The PDK used here is IHP SG13G2 with a modified .lib file: the timing, capacitance and power values were changed, while the .lef, .gds and wire RC files are unchanged. All results below are for the modified .lib, and differ from what the original PDK gives.

===== src/rtl/fifo_to_multilane_bridge.sv =====
// Bridges a show-ahead 33-bit FIFO (LP flag + 4 bytes) onto LANES byte lanes in lockstep,
// framing each same-mode run of words as a packet with start/finish strobes and an idle gap.
module fifo_to_multilane_bridge #(
   parameter int LANES = 4,
   parameter int TMO_W = 16
) (
   input  logic                 clk,
   input  logic                 rst_n,
   input  logic [32:0]          fifo_data,
   input  logic                 fifo_empty,
   output logic                 fifo_read,
   output logic                 mode_lp,
   output logic                 lane_start,
   output logic                 lane_fin,
   output logic [8*LANES-1:0]   lane_data,
   input  logic                 lane_rqst,
   input  logic [TMO_W-1:0]     p2p_timeout,
   output logic                 busy,
   output logic                 rqst_err
);

   typedef enum logic [2:0] {IDLE, START, ACTIVE, FIN, GAP} state_t;

   state_t            state_reg, state_next;
   logic [31:0]       buf_reg, buf_next;
   logic [1:0]        ptr_reg, ptr_next;
   logic [TMO_W-1:0]  cnt_reg, cnt_next;
   logic              mode_reg, mode_next;
   logic              err_reg, err_next;
   logic              last_slice;
   logic              same_mode;

   // A slice is the last one when it reaches the end of the 4-byte word.
   assign last_slice = (({1'b0, ptr_reg} + 3'(LANES)) >= 3'd4);
   assign same_mode  = (fifo_data[32] == mode_reg);

   always_ff @(posedge clk or negedge rst_n) begin
      if (!rst_n) begin
         state_reg <= IDLE;
         buf_reg   <= '0;
         ptr_reg   <= '0;
         cnt_reg   <= '0;
         mode_reg  <= 1'b0;
         err_reg   <= 1'b0;
      end else begin
         state_reg <= state_next;
         buf_reg   <= buf_next;
         ptr_reg   <= ptr_next;
         cnt_reg   <= cnt_next;
         mode_reg  <= mode_next;
         err_reg   <= err_next;
      end
   end

   always_comb begin
      state_next = state_reg;
      buf_next   = buf_reg;
      ptr_next   = ptr_reg;
      cnt_next   = cnt_reg;
      mode_next  = mode_reg;
      err_next   = err_reg | (lane_rqst && (state_reg != ACTIVE));
      fifo_read  = 1'b0;
      lane_start = 1'b0;
      lane_fin   = 1'b0;
      case (state_reg)
         IDLE: begin
            if (!fifo_empty) begin
               fifo_read  = 1'b1;
               buf_next   = fifo_data[31:0];
               mode_next  = fifo_data[32];
               ptr_next   = 2'd0;
               state_next = START;
            end
         end
         START: begin
            lane_start = 1'b1;
            state_next = ACTIVE;
         end
         ACTIVE: begin
            if (lane_rqst) begin
               if (!last_slice) begin
                  ptr_next = ptr_reg + 2'(LANES);
               end else if (!fifo_empty && same_mode) begin
                  // Same-mode follow-on word extends the packet without a bubble.
                  fifo_read = 1'b1;
                  buf_next  = fifo_data[31:0];
                  ptr_next  = 2'd0;
               end else begin
                  state_next = FIN;
               end
            end
         end
         FIN: begin
            lane_fin   = 1'b1;
            cnt_next   = p2p_timeout;
            state_next = (p2p_timeout != '0) ? GAP : IDLE;
         end
         GAP: begin
            cnt_next = cnt_reg - TMO_W'(1);
            if (cnt_reg <= TMO_W'(1)) begin
               state_next = IDLE;
            end
         end
         default: begin
            state_next = IDLE;
         end
      endcase
   end

   genvar gi;
   generate
      for (gi = 0; gi < LANES; gi++) begin : g_lane
         logic [1:0] idx;
         assign idx = ptr_reg + 2'(gi);
         assign lane_data[8*gi +: 8] = (state_reg == ACTIVE) ? buf_reg[{idx, 3'b000} +: 8] : 8'd0;
      end
   endgenerate

   assign busy     = (state_reg != IDLE);
   assign mode_lp  = mode_reg;
   assign rqst_err = err_reg;

endmodule


===== config.mk =====
export PLATFORM = ihp-sg13g2
export DESIGN_NAME = fifo_to_multilane_bridge
export DESIGN_NICKNAME = d
export VERILOG_FILES = /design/src/rtl/fifo_to_multilane_bridge.sv
export SDC_FILE = /design/constraint.sdc
export NUM_CORES = 1
export LEC_CHECK = 0
export BUFFER_PORTS_ARGS = -buffer_cell sg13g2_buf_4
export CAP_MARGIN = 5
export CORE_ASPECT_RATIO = 0.8
export CORE_UTILIZATION = 56
export DETAILED_ROUTE_END_ITERATION = 7
export GPL_TIMING_DRIVEN = 0
export LIB_FILES = /design/modified/sg13g2_stdcell_typ_1p20V_25C.lib
export PLACE_DENSITY = 0.87
export SETUP_SLACK_MARGIN = 0.1
export SLEW_MARGIN = 25
export SYNTH_ARGS = -nofsm -noshare
export SYNTH_HDL_FRONTEND = slang
export SYNTH_SLANG_ARGS = --single-unit

===== constraint.sdc =====
create_clock -name clk -period 2.93 [get_ports clk]
set_input_delay 0.7325 -clock clk [delete_from_list [all_inputs] [get_ports clk]]
set_output_delay 0.7325 -clock clk [all_outputs]
set_load 0.005 [all_outputs]

===== ihp-sg13g2_excerpts/config.mk =====
# Some lines of ihp-sg13g2/config.mk
# The design's config.mk overrides what is set with ?=.
export DONT_USE_CELLS += \
sg13g2_lgcp_1 \
sg13g2_sighold \
sg13g2_slgcp_1 \
sg13g2_dfrbp_2
export IO_PLACER_V ?= Metal2
export IO_PLACER_H ?= Metal3
export MIN_ROUTING_LAYER    ?= Metal2
export MAX_ROUTING_LAYER    ?= Metal5

===== ihp-sg13g2_excerpts/tech.lef =====
# Some lines of ihp-sg13g2/lef/sg13g2_tech.lef
LAYER Metal2
  TYPE ROUTING ;
  DIRECTION VERTICAL ;
  PITCH 0.48 ;
  WIDTH 0.20 ;
END Metal2
LAYER Metal3
  TYPE ROUTING ;
  DIRECTION HORIZONTAL ;
  PITCH 0.42 ;
  WIDTH 0.20 ;
END Metal3
LAYER Metal4
  TYPE ROUTING ;
  DIRECTION VERTICAL ;
  PITCH 0.48 ;
  WIDTH 0.20 ;
END Metal4
LAYER Metal5
  TYPE ROUTING ;
  DIRECTION HORIZONTAL ;
  PITCH 0.42 ;
  WIDTH 0.20 ;
END Metal5
# Some lines of ihp-sg13g2/lef/sg13g2_stdcell.lef
SITE CoreSite
  CLASS CORE ;
  SIZE 0.48 BY 3.78 ;
END CoreSite

===== ihp-sg13g2_excerpts/setRC.tcl =====
# Some lines of ihp-sg13g2/setRC.tcl
# Resistance in kohm and capacitance in pF, per um of wire. Final timing uses extracted values instead.
set_layer_rc -layer Metal2 -resistance 2.53519E-03 -capacitance 1.69121E-04
set_layer_rc -layer Metal3 -resistance 1.54329E-03 -capacitance 1.82832E-04
set_layer_rc -layer Metal4 -resistance 6.31424E-04 -capacitance 1.66454E-04
set_layer_rc -layer Metal5 -resistance 6.84051E-04 -capacitance 8.57431E-05
set_wire_rc -signal -resistance 2.07259E-03 -capacitance 1.73072E-04
set_wire_rc -clock -resistance 2.48603E-03 -capacitance 1.44812E-04

===== ihp-sg13g2_excerpts/modified/cells.lib =====
/* Modified .lib (not the original IHP SG13G2 values) */
/* An excerpt, not the whole library; the values are the modified ones that the flow read. Cells:
   for some kinds of gate, the type with the most total area after synthesis. Some cells of the
   worst setup path after layout are included. Delay tables are given for some arcs of that path,
   cut to the rows and columns near its slews and loads. Of an arc's conditions, only those that set
   its delay on the path are kept. Further tables are examples, with their first few index points
   only. Other cells, attributes and tables are omitted. */
/* /design/modified/sg13g2_stdcell_typ_1p20V_25C.lib (modified) */
library (sg13g2_stdcell_typ_1p20V_25C) {
  delay_model : table_lookup;
  capacitive_load_unit (1,pf);
  leakage_power_unit : "1pW";
  time_unit : "1ns";
  voltage_unit : "1V";
  nom_voltage : 1.2;
  power_lut_template (POWER_7x7ds1) {
    variable_1 : input_transition_time;
    variable_2 : total_output_net_capacitance;
  }
  lu_table_template (TIMING_DELAY_7x7ds1) {
    variable_1 : input_net_transition;
    variable_2 : total_output_net_capacitance;
  }
  power_lut_template (passive_POWER_7x1ds1) {
    variable_1 : input_transition_time;
  }
  cell (sg13g2_a221oi_1) {
    area : 14.5152;
    cell_leakage_power : 216.263;
    pin (Y) {
      direction : "output";
      function : "!((A1*A2)+(B1*B2)+C1)";
      timing () {
        related_pin : "A1";
        timing_sense : negative_unate;
        timing_type : combinational;
        cell_rise (TIMING_DELAY_7x7ds1) {
          index_1 ("0.0186, 0.0966");
          index_2 ("0.001, 0.0234, 0.039");
          values ( \
            "0.118537, 0.341159, 0.493862", \
            "0.150002, 0.374958, 0.528041" \
          );
        }
      }
    }
    pin (A1) {
      direction : "input";
      capacitance : 0.00409384;
    }
    pin (A2) {
      direction : "input";
      capacitance : 0.00414341;
    }
    pin (B1) {
      direction : "input";
      capacitance : 0.00403585;
    }
    pin (B2) {
      direction : "input";
      capacitance : 0.00416841;
    }
    pin (C1) {
      direction : "input";
      capacitance : 0.00394114;
    }
  }
  cell (sg13g2_and2_1) {
    area : 9.072;
    cell_leakage_power : 280.724;
    pin (X) {
      direction : "output";
      function : "(A*B)";
      timing () {
        related_pin : "A";
        timing_sense : positive_unate;
        timing_type : combinational;
        cell_rise (TIMING_DELAY_7x7ds1) {
          index_1 ("0.0186, 0.0966");
          index_2 ("0.001, 0.0234, 0.039");
          values ( \
            "0.0417674, 0.0851017, 0.112635", \
            "0.0620469, 0.105994, 0.133479" \
          );
        }
      }
      internal_power () {
        related_pin : "B";
        rise_power (POWER_7x7ds1) {
          index_1 ("0.0186, 0.0966, 0.174");
          index_2 ("0.001, 0.0234");
          values ( \
            "0.00889983, 0.00935822", \
            "0.00861905, 0.00902938", \
            "0.0085679, 0.00890995" \
          );
        }
      }
    }
    pin (A) {
      direction : "input";
      capacitance : 0.0030765;
    }
    pin (B) {
      direction : "input";
      capacitance : 0.00306871;
    }
  }
  cell (sg13g2_buf_1) {
    area : 7.2576;
    cell_leakage_power : 148.928;
    pin (X) {
      direction : "output";
      function : "A";
    }
    pin (A) {
      direction : "input";
      capacitance : 0.00276134;
    }
  }
  cell (sg13g2_buf_4) {
    area : 14.5152;
    pin (X) {
      direction : "output";
      function : "A";
      timing () {
        related_pin : "A";
        timing_sense : positive_unate;
        timing_type : combinational;
        cell_rise (TIMING_DELAY_7x7ds1) {
          index_1 ("0.0186, 0.0966");
          index_2 ("0.001, 0.0936");
          values ( \
            "0.0446435, 0.0922774", \
            "0.0709141, 0.119293" \
          );
        }
      }
    }
    pin (A) {
      direction : "input";
      capacitance : 0.00451662;
    }
  }
  cell (sg13g2_dfrbpq_1) {
    area : 48.9888;
    cell_leakage_power : 1388.6;
    pin (Q) {
      direction : "output";
      function : "IQ";
      timing () {
        related_pin : "CLK";
        timing_sense : non_unate;
        timing_type : rising_edge;
        cell_rise (TIMING_DELAY_7x7ds1) {
          index_1 ("0.0186, 0.0966");
          index_2 ("0.001, 0.0234, 0.039");
          values ( \
            "0.173506, 0.245927, 0.294008", \
            "0.21521, 0.288269, 0.336479" \
          );
        }
      }
    }
    pin (CLK) {
      direction : "input";
      capacitance : 0.00265889;
      internal_power () {
        rise_power (passive_POWER_7x1ds1) {
          index_1 ("0.0186, 0.0966, 0.174");
          values ( \
            "0.0164597, 0.0158841, 0.0159235" \
          );
        }
      }
    }
    pin (D) {
      direction : "input";
      capacitance : 0.00136284;
    }
    pin (RESET_B) {
      direction : "input";
      capacitance : 0.00488319;
    }
    ff (IQ,IQN) {
      clear : "RESET_B'";
      clocked_on : "CLK";
      next_state : "D";
    }
  }
  cell (sg13g2_inv_1) {
    area : 5.4432;
    cell_leakage_power : 82.5342;
    pin (Y) {
      direction : "output";
      function : "!(A)";
      timing () {
        related_pin : "A";
        timing_sense : negative_unate;
        timing_type : combinational;
        cell_rise (TIMING_DELAY_7x7ds1) {
          index_1 ("0.0966, 0.174");
          index_2 ("0.001, 0.0234");
          values ( \
            "0.0322651, 0.103177", \
            "0.040062, 0.130434" \
          );
        }
      }
    }
    pin (A) {
      direction : "input";
      capacitance : 0.00301082;
    }
  }
  cell (sg13g2_mux2_1) {
    area : 18.144;
    cell_leakage_power : 327.631;
    pin (X) {
      direction : "output";
      function : "(!S*A0)+(S*A1)";
      timing () {
        related_pin : "A0";
        timing_sense : positive_unate;
        timing_type : combinational;
        cell_rise (TIMING_DELAY_7x7ds1) {
          index_1 ("0.0186, 0.0966, 0.174");
          index_2 ("0.001, 0.0234");
          values ( \
            "0.0567666, 0.107509", \
            "0.0822841, 0.133266", \
            "0.0996486, 0.151272" \
          );
        }
      }
      internal_power () {
        related_pin : "S";
        rise_power (POWER_7x7ds1) {
          index_1 ("0.0186, 0.0966, 0.174");
          index_2 ("0.001, 0.0234, 0.039");
          values ( \
            "0.00807833, 0.00841706, 0.00844153", \
            "0.00799703, 0.00831859, 0.00837057", \
            "0.00796926, 0.00822781, 0.00828263" \
          );
        }
      }
    }
    pin (A0) {
      direction : "input";
      capacitance : 0.00367033;
    }
    pin (A1) {
      direction : "input";
      capacitance : 0.00380769;
    }
    pin (S) {
      direction : "input";
      capacitance : 0.00666641;
    }
  }
  cell (sg13g2_nand2_1) {
    area : 7.2576;
    cell_leakage_power : 161.679;
    pin (Y) {
      direction : "output";
      function : "!(A*B)";
    }
    pin (A) {
      direction : "input";
      capacitance : 0.00277049;
    }
    pin (B) {
      direction : "input";
      capacitance : 0.002859;
    }
  }
  cell (sg13g2_nand3b_1) {
    area : 12.7008;
    pin (Y) {
      direction : "output";
      function : "!(!A_N*B*C)";
      timing () {
        related_pin : "C";
        timing_sense : negative_unate;
        timing_type : combinational;
        cell_fall (TIMING_DELAY_7x7ds1) {
          index_1 ("0.0966, 0.174");
          index_2 ("0.001, 0.0234, 0.039");
          values ( \
            "0.0971527, 0.258724, 0.365559", \
            "0.1162, 0.288452, 0.396678" \
          );
        }
      }
    }
    pin (A_N) {
      direction : "input";
      capacitance : 0.00213366;
    }
    pin (B) {
      direction : "input";
      capacitance : 0.00285417;
    }
    pin (C) {
      direction : "input";
      capacitance : 0.00287025;
    }
  }
  cell (sg13g2_nor4_1) {
    area : 10.8864;
    cell_leakage_power : 199.524;
    pin (Y) {
      direction : "output";
      function : "!(A+B+C+D)";
      timing () {
        related_pin : "A";
        timing_sense : negative_unate;
        timing_type : combinational;
        cell_rise (TIMING_DELAY_7x7ds1) {
          index_1 ("0.0186, 0.0966");
          index_2 ("0.001, 0.0234");
          values ( \
            "0.0787916, 0.260169", \
            "0.0959895, 0.277898" \
          );
        }
      }
    }
    pin (A) {
      direction : "input";
      capacitance : 0.00340489;
    }
    pin (B) {
      direction : "input";
      capacitance : 0.00342342;
    }
    pin (C) {
      direction : "input";
      capacitance : 0.00338846;
    }
    pin (D) {
      direction : "input";
      capacitance : 0.00322915;
    }
  }
  cell (sg13g2_o21ai_1) {
    area : 9.072;
    cell_leakage_power : 240.616;
    pin (Y) {
      direction : "output";
      function : "!((A1+A2)*B1)";
      timing () {
        related_pin : "A2";
        timing_sense : negative_unate;
        timing_type : combinational;
        cell_rise (TIMING_DELAY_7x7ds1) {
          index_1 ("0.0186, 0.0966, 0.174");
          index_2 ("0.001, 0.0234, 0.039");
          values ( \
            "0.0619928, 0.229346, 0.34316", \
            "0.0931712, 0.267112, 0.381299", \
            "0.115055, 0.304003, 0.418654" \
          );
        }
      }
    }
    pin (A1) {
      direction : "input";
      capacitance : 0.00333783;
    }
    pin (A2) {
      direction : "input";
      capacitance : 0.00330719;
    }
    pin (B1) {
      direction : "input";
      capacitance : 0.00317753;
    }
  }
  cell (sg13g2_or4_1) {
    area : 14.5152;
    cell_leakage_power : 278.004;
    pin (X) {
      direction : "output";
      function : "(A+B+C+D)";
      timing () {
        related_pin : "A";
        timing_sense : positive_unate;
        timing_type : combinational;
        cell_rise (TIMING_DELAY_7x7ds1) {
          index_1 ("0.0186, 0.0966, 0.174");
          index_2 ("0.001, 0.0234");
          values ( \
            "0.074305, 0.15091", \
            "0.121693, 0.19813", \
            "0.154439, 0.232234" \
          );
        }
      }
    }
    pin (A) {
      direction : "input";
      capacitance : 0.00269136;
    }
    pin (B) {
      direction : "input";
      capacitance : 0.00259704;
    }
    pin (C) {
      direction : "input";
      capacitance : 0.00256297;
    }
    pin (D) {
      direction : "input";
      capacitance : 0.00247758;
    }
  }
  cell (sg13g2_xnor2_1) {
    area : 14.5152;
    cell_leakage_power : 280.464;
    pin (Y) {
      direction : "output";
      function : "!(A^B)";
    }
    pin (A) {
      direction : "input";
      capacitance : 0.00668993;
    }
    pin (B) {
      direction : "input";
      capacitance : 0.00605509;
    }
  }
  cell (sg13g2_xor2_1) {
    area : 14.5152;
    pin (X) {
      direction : "output";
      function : "(A^B)";
      timing () {
        related_pin : "A";
        timing_sense : positive_unate;
        timing_type : combinational;
        when : "!B";
        cell_fall (TIMING_DELAY_7x7ds1) {
          index_1 ("0.0186, 0.0966, 0.174");
          index_2 ("0.001, 0.0234");
          values ( \
            "0.0701255, 0.119352", \
            "0.0932656, 0.143303", \
            "0.108818, 0.160242" \
          );
        }
      }
    }
    pin (A) {
      direction : "input";
      capacitance : 0.00683687;
    }
    pin (B) {
      direction : "input";
      capacitance : 0.00611138;
    }
  }
}

Results with the modified .lib:
# Yosys cells after proc, flatten, opt, wreduce, memory -nomap -nowiden
# Index checks and enable logic that the tools add are counted.
[word_totals]
latchBits = 0
elab_cells = 71
out_inout_bits = 38
input_bits = 53
mem_count = 0
reg_bits = 55
ramBits = 0
romBits = 0
[op_classes]
n_shift = 4
addsub = 5
n_div = 0
eq_ne = 12
bitwise = 2
muxes = 29
magnitude_cmp = 2
multipliers = 0
n_reduce_logical = 11
[ops]
columns = ["op", "n"]
rows = [
  ["two-way mux 32 bit", 4],
  ["indexed part select 32 x 6 -> 8 bit", 4],
  ["one-hot mux 32 bit (2 select lines)", 1],
  ["two-way mux 8 bit", 4],
  ["one-hot mux 16 bit (2 select lines)", 1],
  ["two-way mux 3 bit", 6],
  ["<= comparator 16 x 1 -> 1 bit (second input constant)", 1],
  ["nonzero test 16 bit", 1],
  ["subtractor 16 x 1 -> 16 bit (second input constant)", 1],
  ["one-hot mux 3 bit (5 select lines)", 1],
  ["!= test 2 bit (second input constant)", 6],
  ["AND reduction 5 bit", 2],
  ["two-way mux 2 bit", 4],
  ["equality test 3 x 2 -> 1 bit (second input constant)", 2],
  ["two-way mux 1 bit", 6],
  ["adder 2 bit (second input constant)", 2],
  ["one-hot mux 2 bit (2 select lines)", 1],
  ["nonzero test 2 bit", 2],
  ["adder 2 x 3 -> 3 bit (second input constant)", 1],
  ["equality test 3 x 1 -> 1 bit (second input constant)", 1],
  ["equality test 3 bit (second input constant)", 1],
  ["greater-or-equal comparator 3 bit (second input constant)", 1],
  ["zero test 3 bit", 1],
  ["!= test 3 x 2 -> 1 bit (second input constant)", 1],
  ["other kinds (9)", 10],
]

# Longest topological paths before layout
[logic_depth]
word_depth = 6
ltp_mapped = 6

# Worst setup path after synthesis
# Ideal clock, no wire load.
[synth_path]
kind = "input to output"
start = "input fifo_data[32]"
end = "output fifo_read"
t_required_ns = 2.197
setup_slack_ns = 0.926
cell_stages = 6
t_arrival_ns = 1.272
path_buffers = 2
cell_sequence = "xor2_1 > o21ai_1 > nand3b_1 > buf_1 > buf_1 > inv_1"
[synth_between]
elab_chain_len = 6
[synth_rtl]
columns = ["item", "line_no", "rtl"]
rows = [
  ["start: declaration", "9", "input logic [32:0] fifo_data,"],
  ["equality test 1 bit", "35", "assign same_mode = (fifo_data[32] == mode_reg);"],
  ["logical AND 1 bit", "83", "end else if (!fifo_empty && same_mode) begin"],
  ["two-way mux 1 bit", "83", ""],
  ["two-way mux 1 bit", "81", "if (!last_slice) begin"],
  ["two-way mux 1 bit", "80", "if (lane_rqst) begin"],
  ["one-hot mux 1 bit (2 select lines)", "65", "case (state_reg)"],
  ["end: declaration", "11", "output logic fifo_read,"],
]
# No other way between the ends.

# Worst setup path in the final report
# Ends and elaborated chain as after synthesis.

# Use of the excerpt's cells after synthesis
[synth_cells_by_type]
columns = ["lib_cell", "n", "area_um2"]
rows = [
  ["dfrbpq_1", 53, 2596.4],
  ["mux2_1", 33, 598.8],
  ["and2_1", 40, 362.9],
  ["a221oi_1", 9, 130.6],
  ["nor4_1", 11, 119.8],
  ["o21ai_1", 13, 117.9],
  ["inv_1", 16, 87.1],
  ["buf_1", 11, 79.8],
  ["nand2_1", 10, 72.6],
  ["nand3b_1", 5, 63.5],
  ["or4_1", 3, 43.5],
  ["xnor2_1", 1, 14.5],
  ["xor2_1", 1, 14.5],
  ["other types (13)", 51, 477.0],
  ["total", 257, 4778.9],
]

# Worst setup path after layout, arc by arc
# Loads are pin plus wire capacitance. Wire resistance can move a delay away from a plain table lookup.
[layout_launch]
kind = "input to output"
input_arrival_ns = 0.7325
[layout_path_arcs]
columns = ["lib_cell", "pins", "edge_in_out", "wire_delay_in_ns", "input_transition_ns", "fanout", "output_load_pF", "cell_delay_ns", "t_out_ns"]
rows = [
  ["buf_4", "A -> X", "fall -> fall", 0.0001, 0.0002, 2, 0.0137, 0.0392, 0.7718],
  ["xor2_1", "A -> X", "fall -> fall", 0.0002, 0.0154, 2, 0.0085, 0.0857, 0.8577],
  ["o21ai_1", "A2 -> Y", "fall -> rise", 0.0001, 0.0621, 1, 0.0060, 0.1175, 0.9753],
  ["nand3b_1", "C -> Y", "rise -> fall", 0.0001, 0.1032, 1, 0.0041, 0.1212, 1.0966],
  ["buf_1", "A -> X", "fall -> fall", 0.0000, 0.0813, 6, 0.0392, 0.1074, 1.2040],
  ["buf_1", "A -> X", "fall -> fall", 0.0002, 0.0796, 3, 0.0232, 0.0844, 1.2886],
  ["buf_1", "A -> X", "fall -> fall", 0.0001, 0.0496, 8, 0.0636, 0.1318, 1.4205],
  ["inv_1", "A -> Y", "fall -> rise", 0.0012, 0.1264, 1, 0.0067, 0.0552, 1.4768],
  ["buf_4", "A -> X", "rise -> rise", 0.0001, 0.0429, 1, 0.0100, 0.0574, 1.5344],
]
[layout_capture]
t_arrival_ns = 1.5345
t_required_ns = 2.1975
setup_slack_ns = 0.6630

Results with the modified .lib:
==> metrics.txt <==
status completed; ANT cells 0; Reg clk slew, reported paths about 0.03 ns; DR WL/cell roughly 28 um; post-detailed-route count of antenna-violating nets 0; Pwr Total 0.00185 W; DRT iter0 DRCs 160; max-fanout violation count 0; top area cells in the synthesized netlist dfrbpq_1 (54%), mux2_1 (13%), and2_1 (7.6%); CTS tree built; vias post-DR roughly 2300; Post CTS Setup Buffer Count 0; min-delay src buf_reg[30]$_DFFE_PN0P_; Critical Path AT about 1.5 ns; I/O pin count 91; Hold Path Cell Cnt 1; initial antenna violation count 0; CTS sink cnt between 50 and 60; clock power share 16.5%; PwrDens slightly below 300 nW/um2; Top Layer Used Metal4; Via density approximately 6.2; max FFs per register 32; first-pass GRT wire length 16800 um; start of the worst register-to-register path cnt_reg[0]$_DFFE_PN0P_; slew margin rel. between 80% and 90%; Net Count, Synth 310; total gr overflow 0; Port Buffers 90; GPL Wtd Cong 0.523; Initial Util 58.6%; syn avg cell area 18.6 um2; H-tree level count 3; Seq pwr share between 70 and 80%; top cells by count, synth dfrbpq_1 (53), and2_1 (40), mux2_1 (33); Worst EP required around 2.2 ns; clock skew between 0.003 and 0.004 ns; r2r endpoint cnt_reg[5]$_DFFE_PN0P_; Power Internal around 0.0017 W; count leader, synth dfrbpq_1; Synth area leader dfrbpq_1; fin crit period roughly 2.3 ns; Post-Syn Area 4780 um2; Rows 21; Critical Path Sink Type output port; Synth Register Bits 53; DP HPWL ~9000 um; vias in the first global route about 2400; gr usage total under 10%; Die Y about 120 um; share of the synthesized area in the top cell type 54.3%; Ys Warns 1; Pleak just under 300 nW; area delta synth->final 33.6%; clk root buf buf_4; Syn Inst Count around 260; DRT Pass-1 Iters 4; Hold Path End buf_reg[30]$_DFFE_PN0P_; CP startpoint kind input port; Worst-Skew Late Latency roughly 0.14 ns; Net Sw Frac 9.88%; drc violations 0; Tightest Hold Check Type flip-flop to flip-flop; unrepaired setup endpoints after global routing no; Num CTS Buffers 9; number of nets in the layout roughly 430; DIE AREA approximately 16000 um2; share of cells above drive strength 1 26.4%; critical path type input port to output port; Detailed Route WL between 10000 and 15000 um; Yosys cell types 26; Die Wd about 140 um; wire length on Metal4 roughly 370 um; hold_buf cts 0; setup TNS 0 ns; Max VDD drop about 3200 uV; Fin. Hold Viols 0; Placeable Area a little over 8000 um2; Metal3 Routed Length between 4000 and 5000 um; Switch Pwr around 0.00018 W; Reg2Reg Depth 4; Routed Metal2 length around 6000 um; Comb pwr share ~4.4%; Slew Limit Fails 0; clk buf depth 2; tap cells 0; sequential element share of the synthesized area between 50 and 60%; Final setup viols 0; worst-path maximum fanout 8; CP Launch Point fifo_data[32]; Max-Cap Viols 0; Peak Freq 441 MHz; post-CTS sizing 0; FF-to-FF setup slack ~1.6 ns; largest net degree at the start of global routing 9; Tcrit/Tclk final ~77%; Main synth FF type dfrbpq_1; Slew @ Worst Pin between 0.4 and 0.5 ns
layout by cell type, fill, tap and decap left out:
master | synthesis | routed
buf_4 | 0 | 99
dfrbpq_1 | 53 | 53
and2_1 | 40 | 40
buf_1 | 11 | 34
mux2_1 | 33 | 33
inv_1 | 16 | 16
nor2_1 | 16 | 16
o21ai_1 | 13 | 13
nor4_1 | 11 | 11
nand2_1 | 10 | 10
a221oi_1 | 9 | 9
a22oi_1 | 6 | 6
nand3b_1 | 5 | 5
nor2b_1 | 5 | 5
nand3_1 | 4 | 4
nor3_1 | 4 | 4
a21oi_1 | 4 | 4
or2_1 | 3 | 3
or4_1 | 3 | 3
nand2b_1 | 2 | 2
and3_1 | 2 | 2
nand4_1 | 2 | 2
xor2_1 | 1 | 1
a21o_1 | 1 | 1
and4_1 | 1 | 1
nor4_2 | 1 | 1
xnor2_1 | 1 | 1
per-stage QoR:
stage	util [%]	area, um2	worst slack, ns	instances	hold WS, ns
global placement	74.6	6090	0.758	347	0.305
detailed placement	76.4	6230	0.664	367	0.307
floorplan	-	4780	0.926	257	0.296
CTS	78.3	6380	0.657	379	0.316
global route	78.3	6380	0.605	379	0.328
finish	78.3	6380	0.663	379	0.315
power by group through the flow:
stage | clock, W | combinational [W] | sequential (W)
floorplan | 0 | 0.0000152 | 0.00147
global placement | 0 | 0.0000753 | 0.00147
detailed placement | 0 | 0.0000812 | 0.00147
CTS | 0.000309 | 0.0000813 | 0.00146
global route | 0.000339 | 0.0000861 | 0.00146
finish | 0.000304 | 0.0000812 | 0.00146
critical path, cell delays in order:
cell and delay, ns:
buf_4 0.04, xor2_1 0.09, o21ai_1 0.12, nand3b_1 0.12
buf_1 0.11, buf_1 0.08, buf_1 0.13, inv_1 0.06
buf_4 0.06
cell families (layout without fill, tap and decap cells):
group | count (synthesis) | after routing | share of synthesized area, %
buffers and inverters | 27 | 149 | 3.49
xor gates and xnor gates | 2 | 2 | 0.607
and+or+nand+nor | 109 | 109 | 21.5
AOI/OAI and AO/OA | 33 | 33 | 7.59
DFF | 53 | 53 | 54.3
muxes | 33 | 33 | 12.5
metal layers:
| layer | GRT usage, % | vias up |
|---|---|---|
| Metal5 | 0 | - |
| Metal4 | 0 | 0 |
| Metal3 | 13.7 | 73 |
| Metal2 | 25.1 | 1068 |
| Metal1 | - | 1192 |
area by class of cell:
cell class | instances | area [um2]
flip-flops and latches | 53 | 2600
multi-input cells | 177 | 2020
fillers | 352 | 1770
repair buffers | 110 | 1450
clock buffers | 12 | 152
inverters | 16 | 87.1
plain buffers | 11 | 79.8
how the worst max path moves through the flow:
stage	slack, ns	to	depth (start not counted)
finish	0.66	fifo_read	9
global route	0.60	fifo_read	9
CTS	0.66	fifo_read	9
detailed placement	0.66	fifo_read	9
global placement	0.76	fifo_read	8
floorplan	0.93	fifo_read	6
No activity file was read; power rests on OpenSTA's default activity.
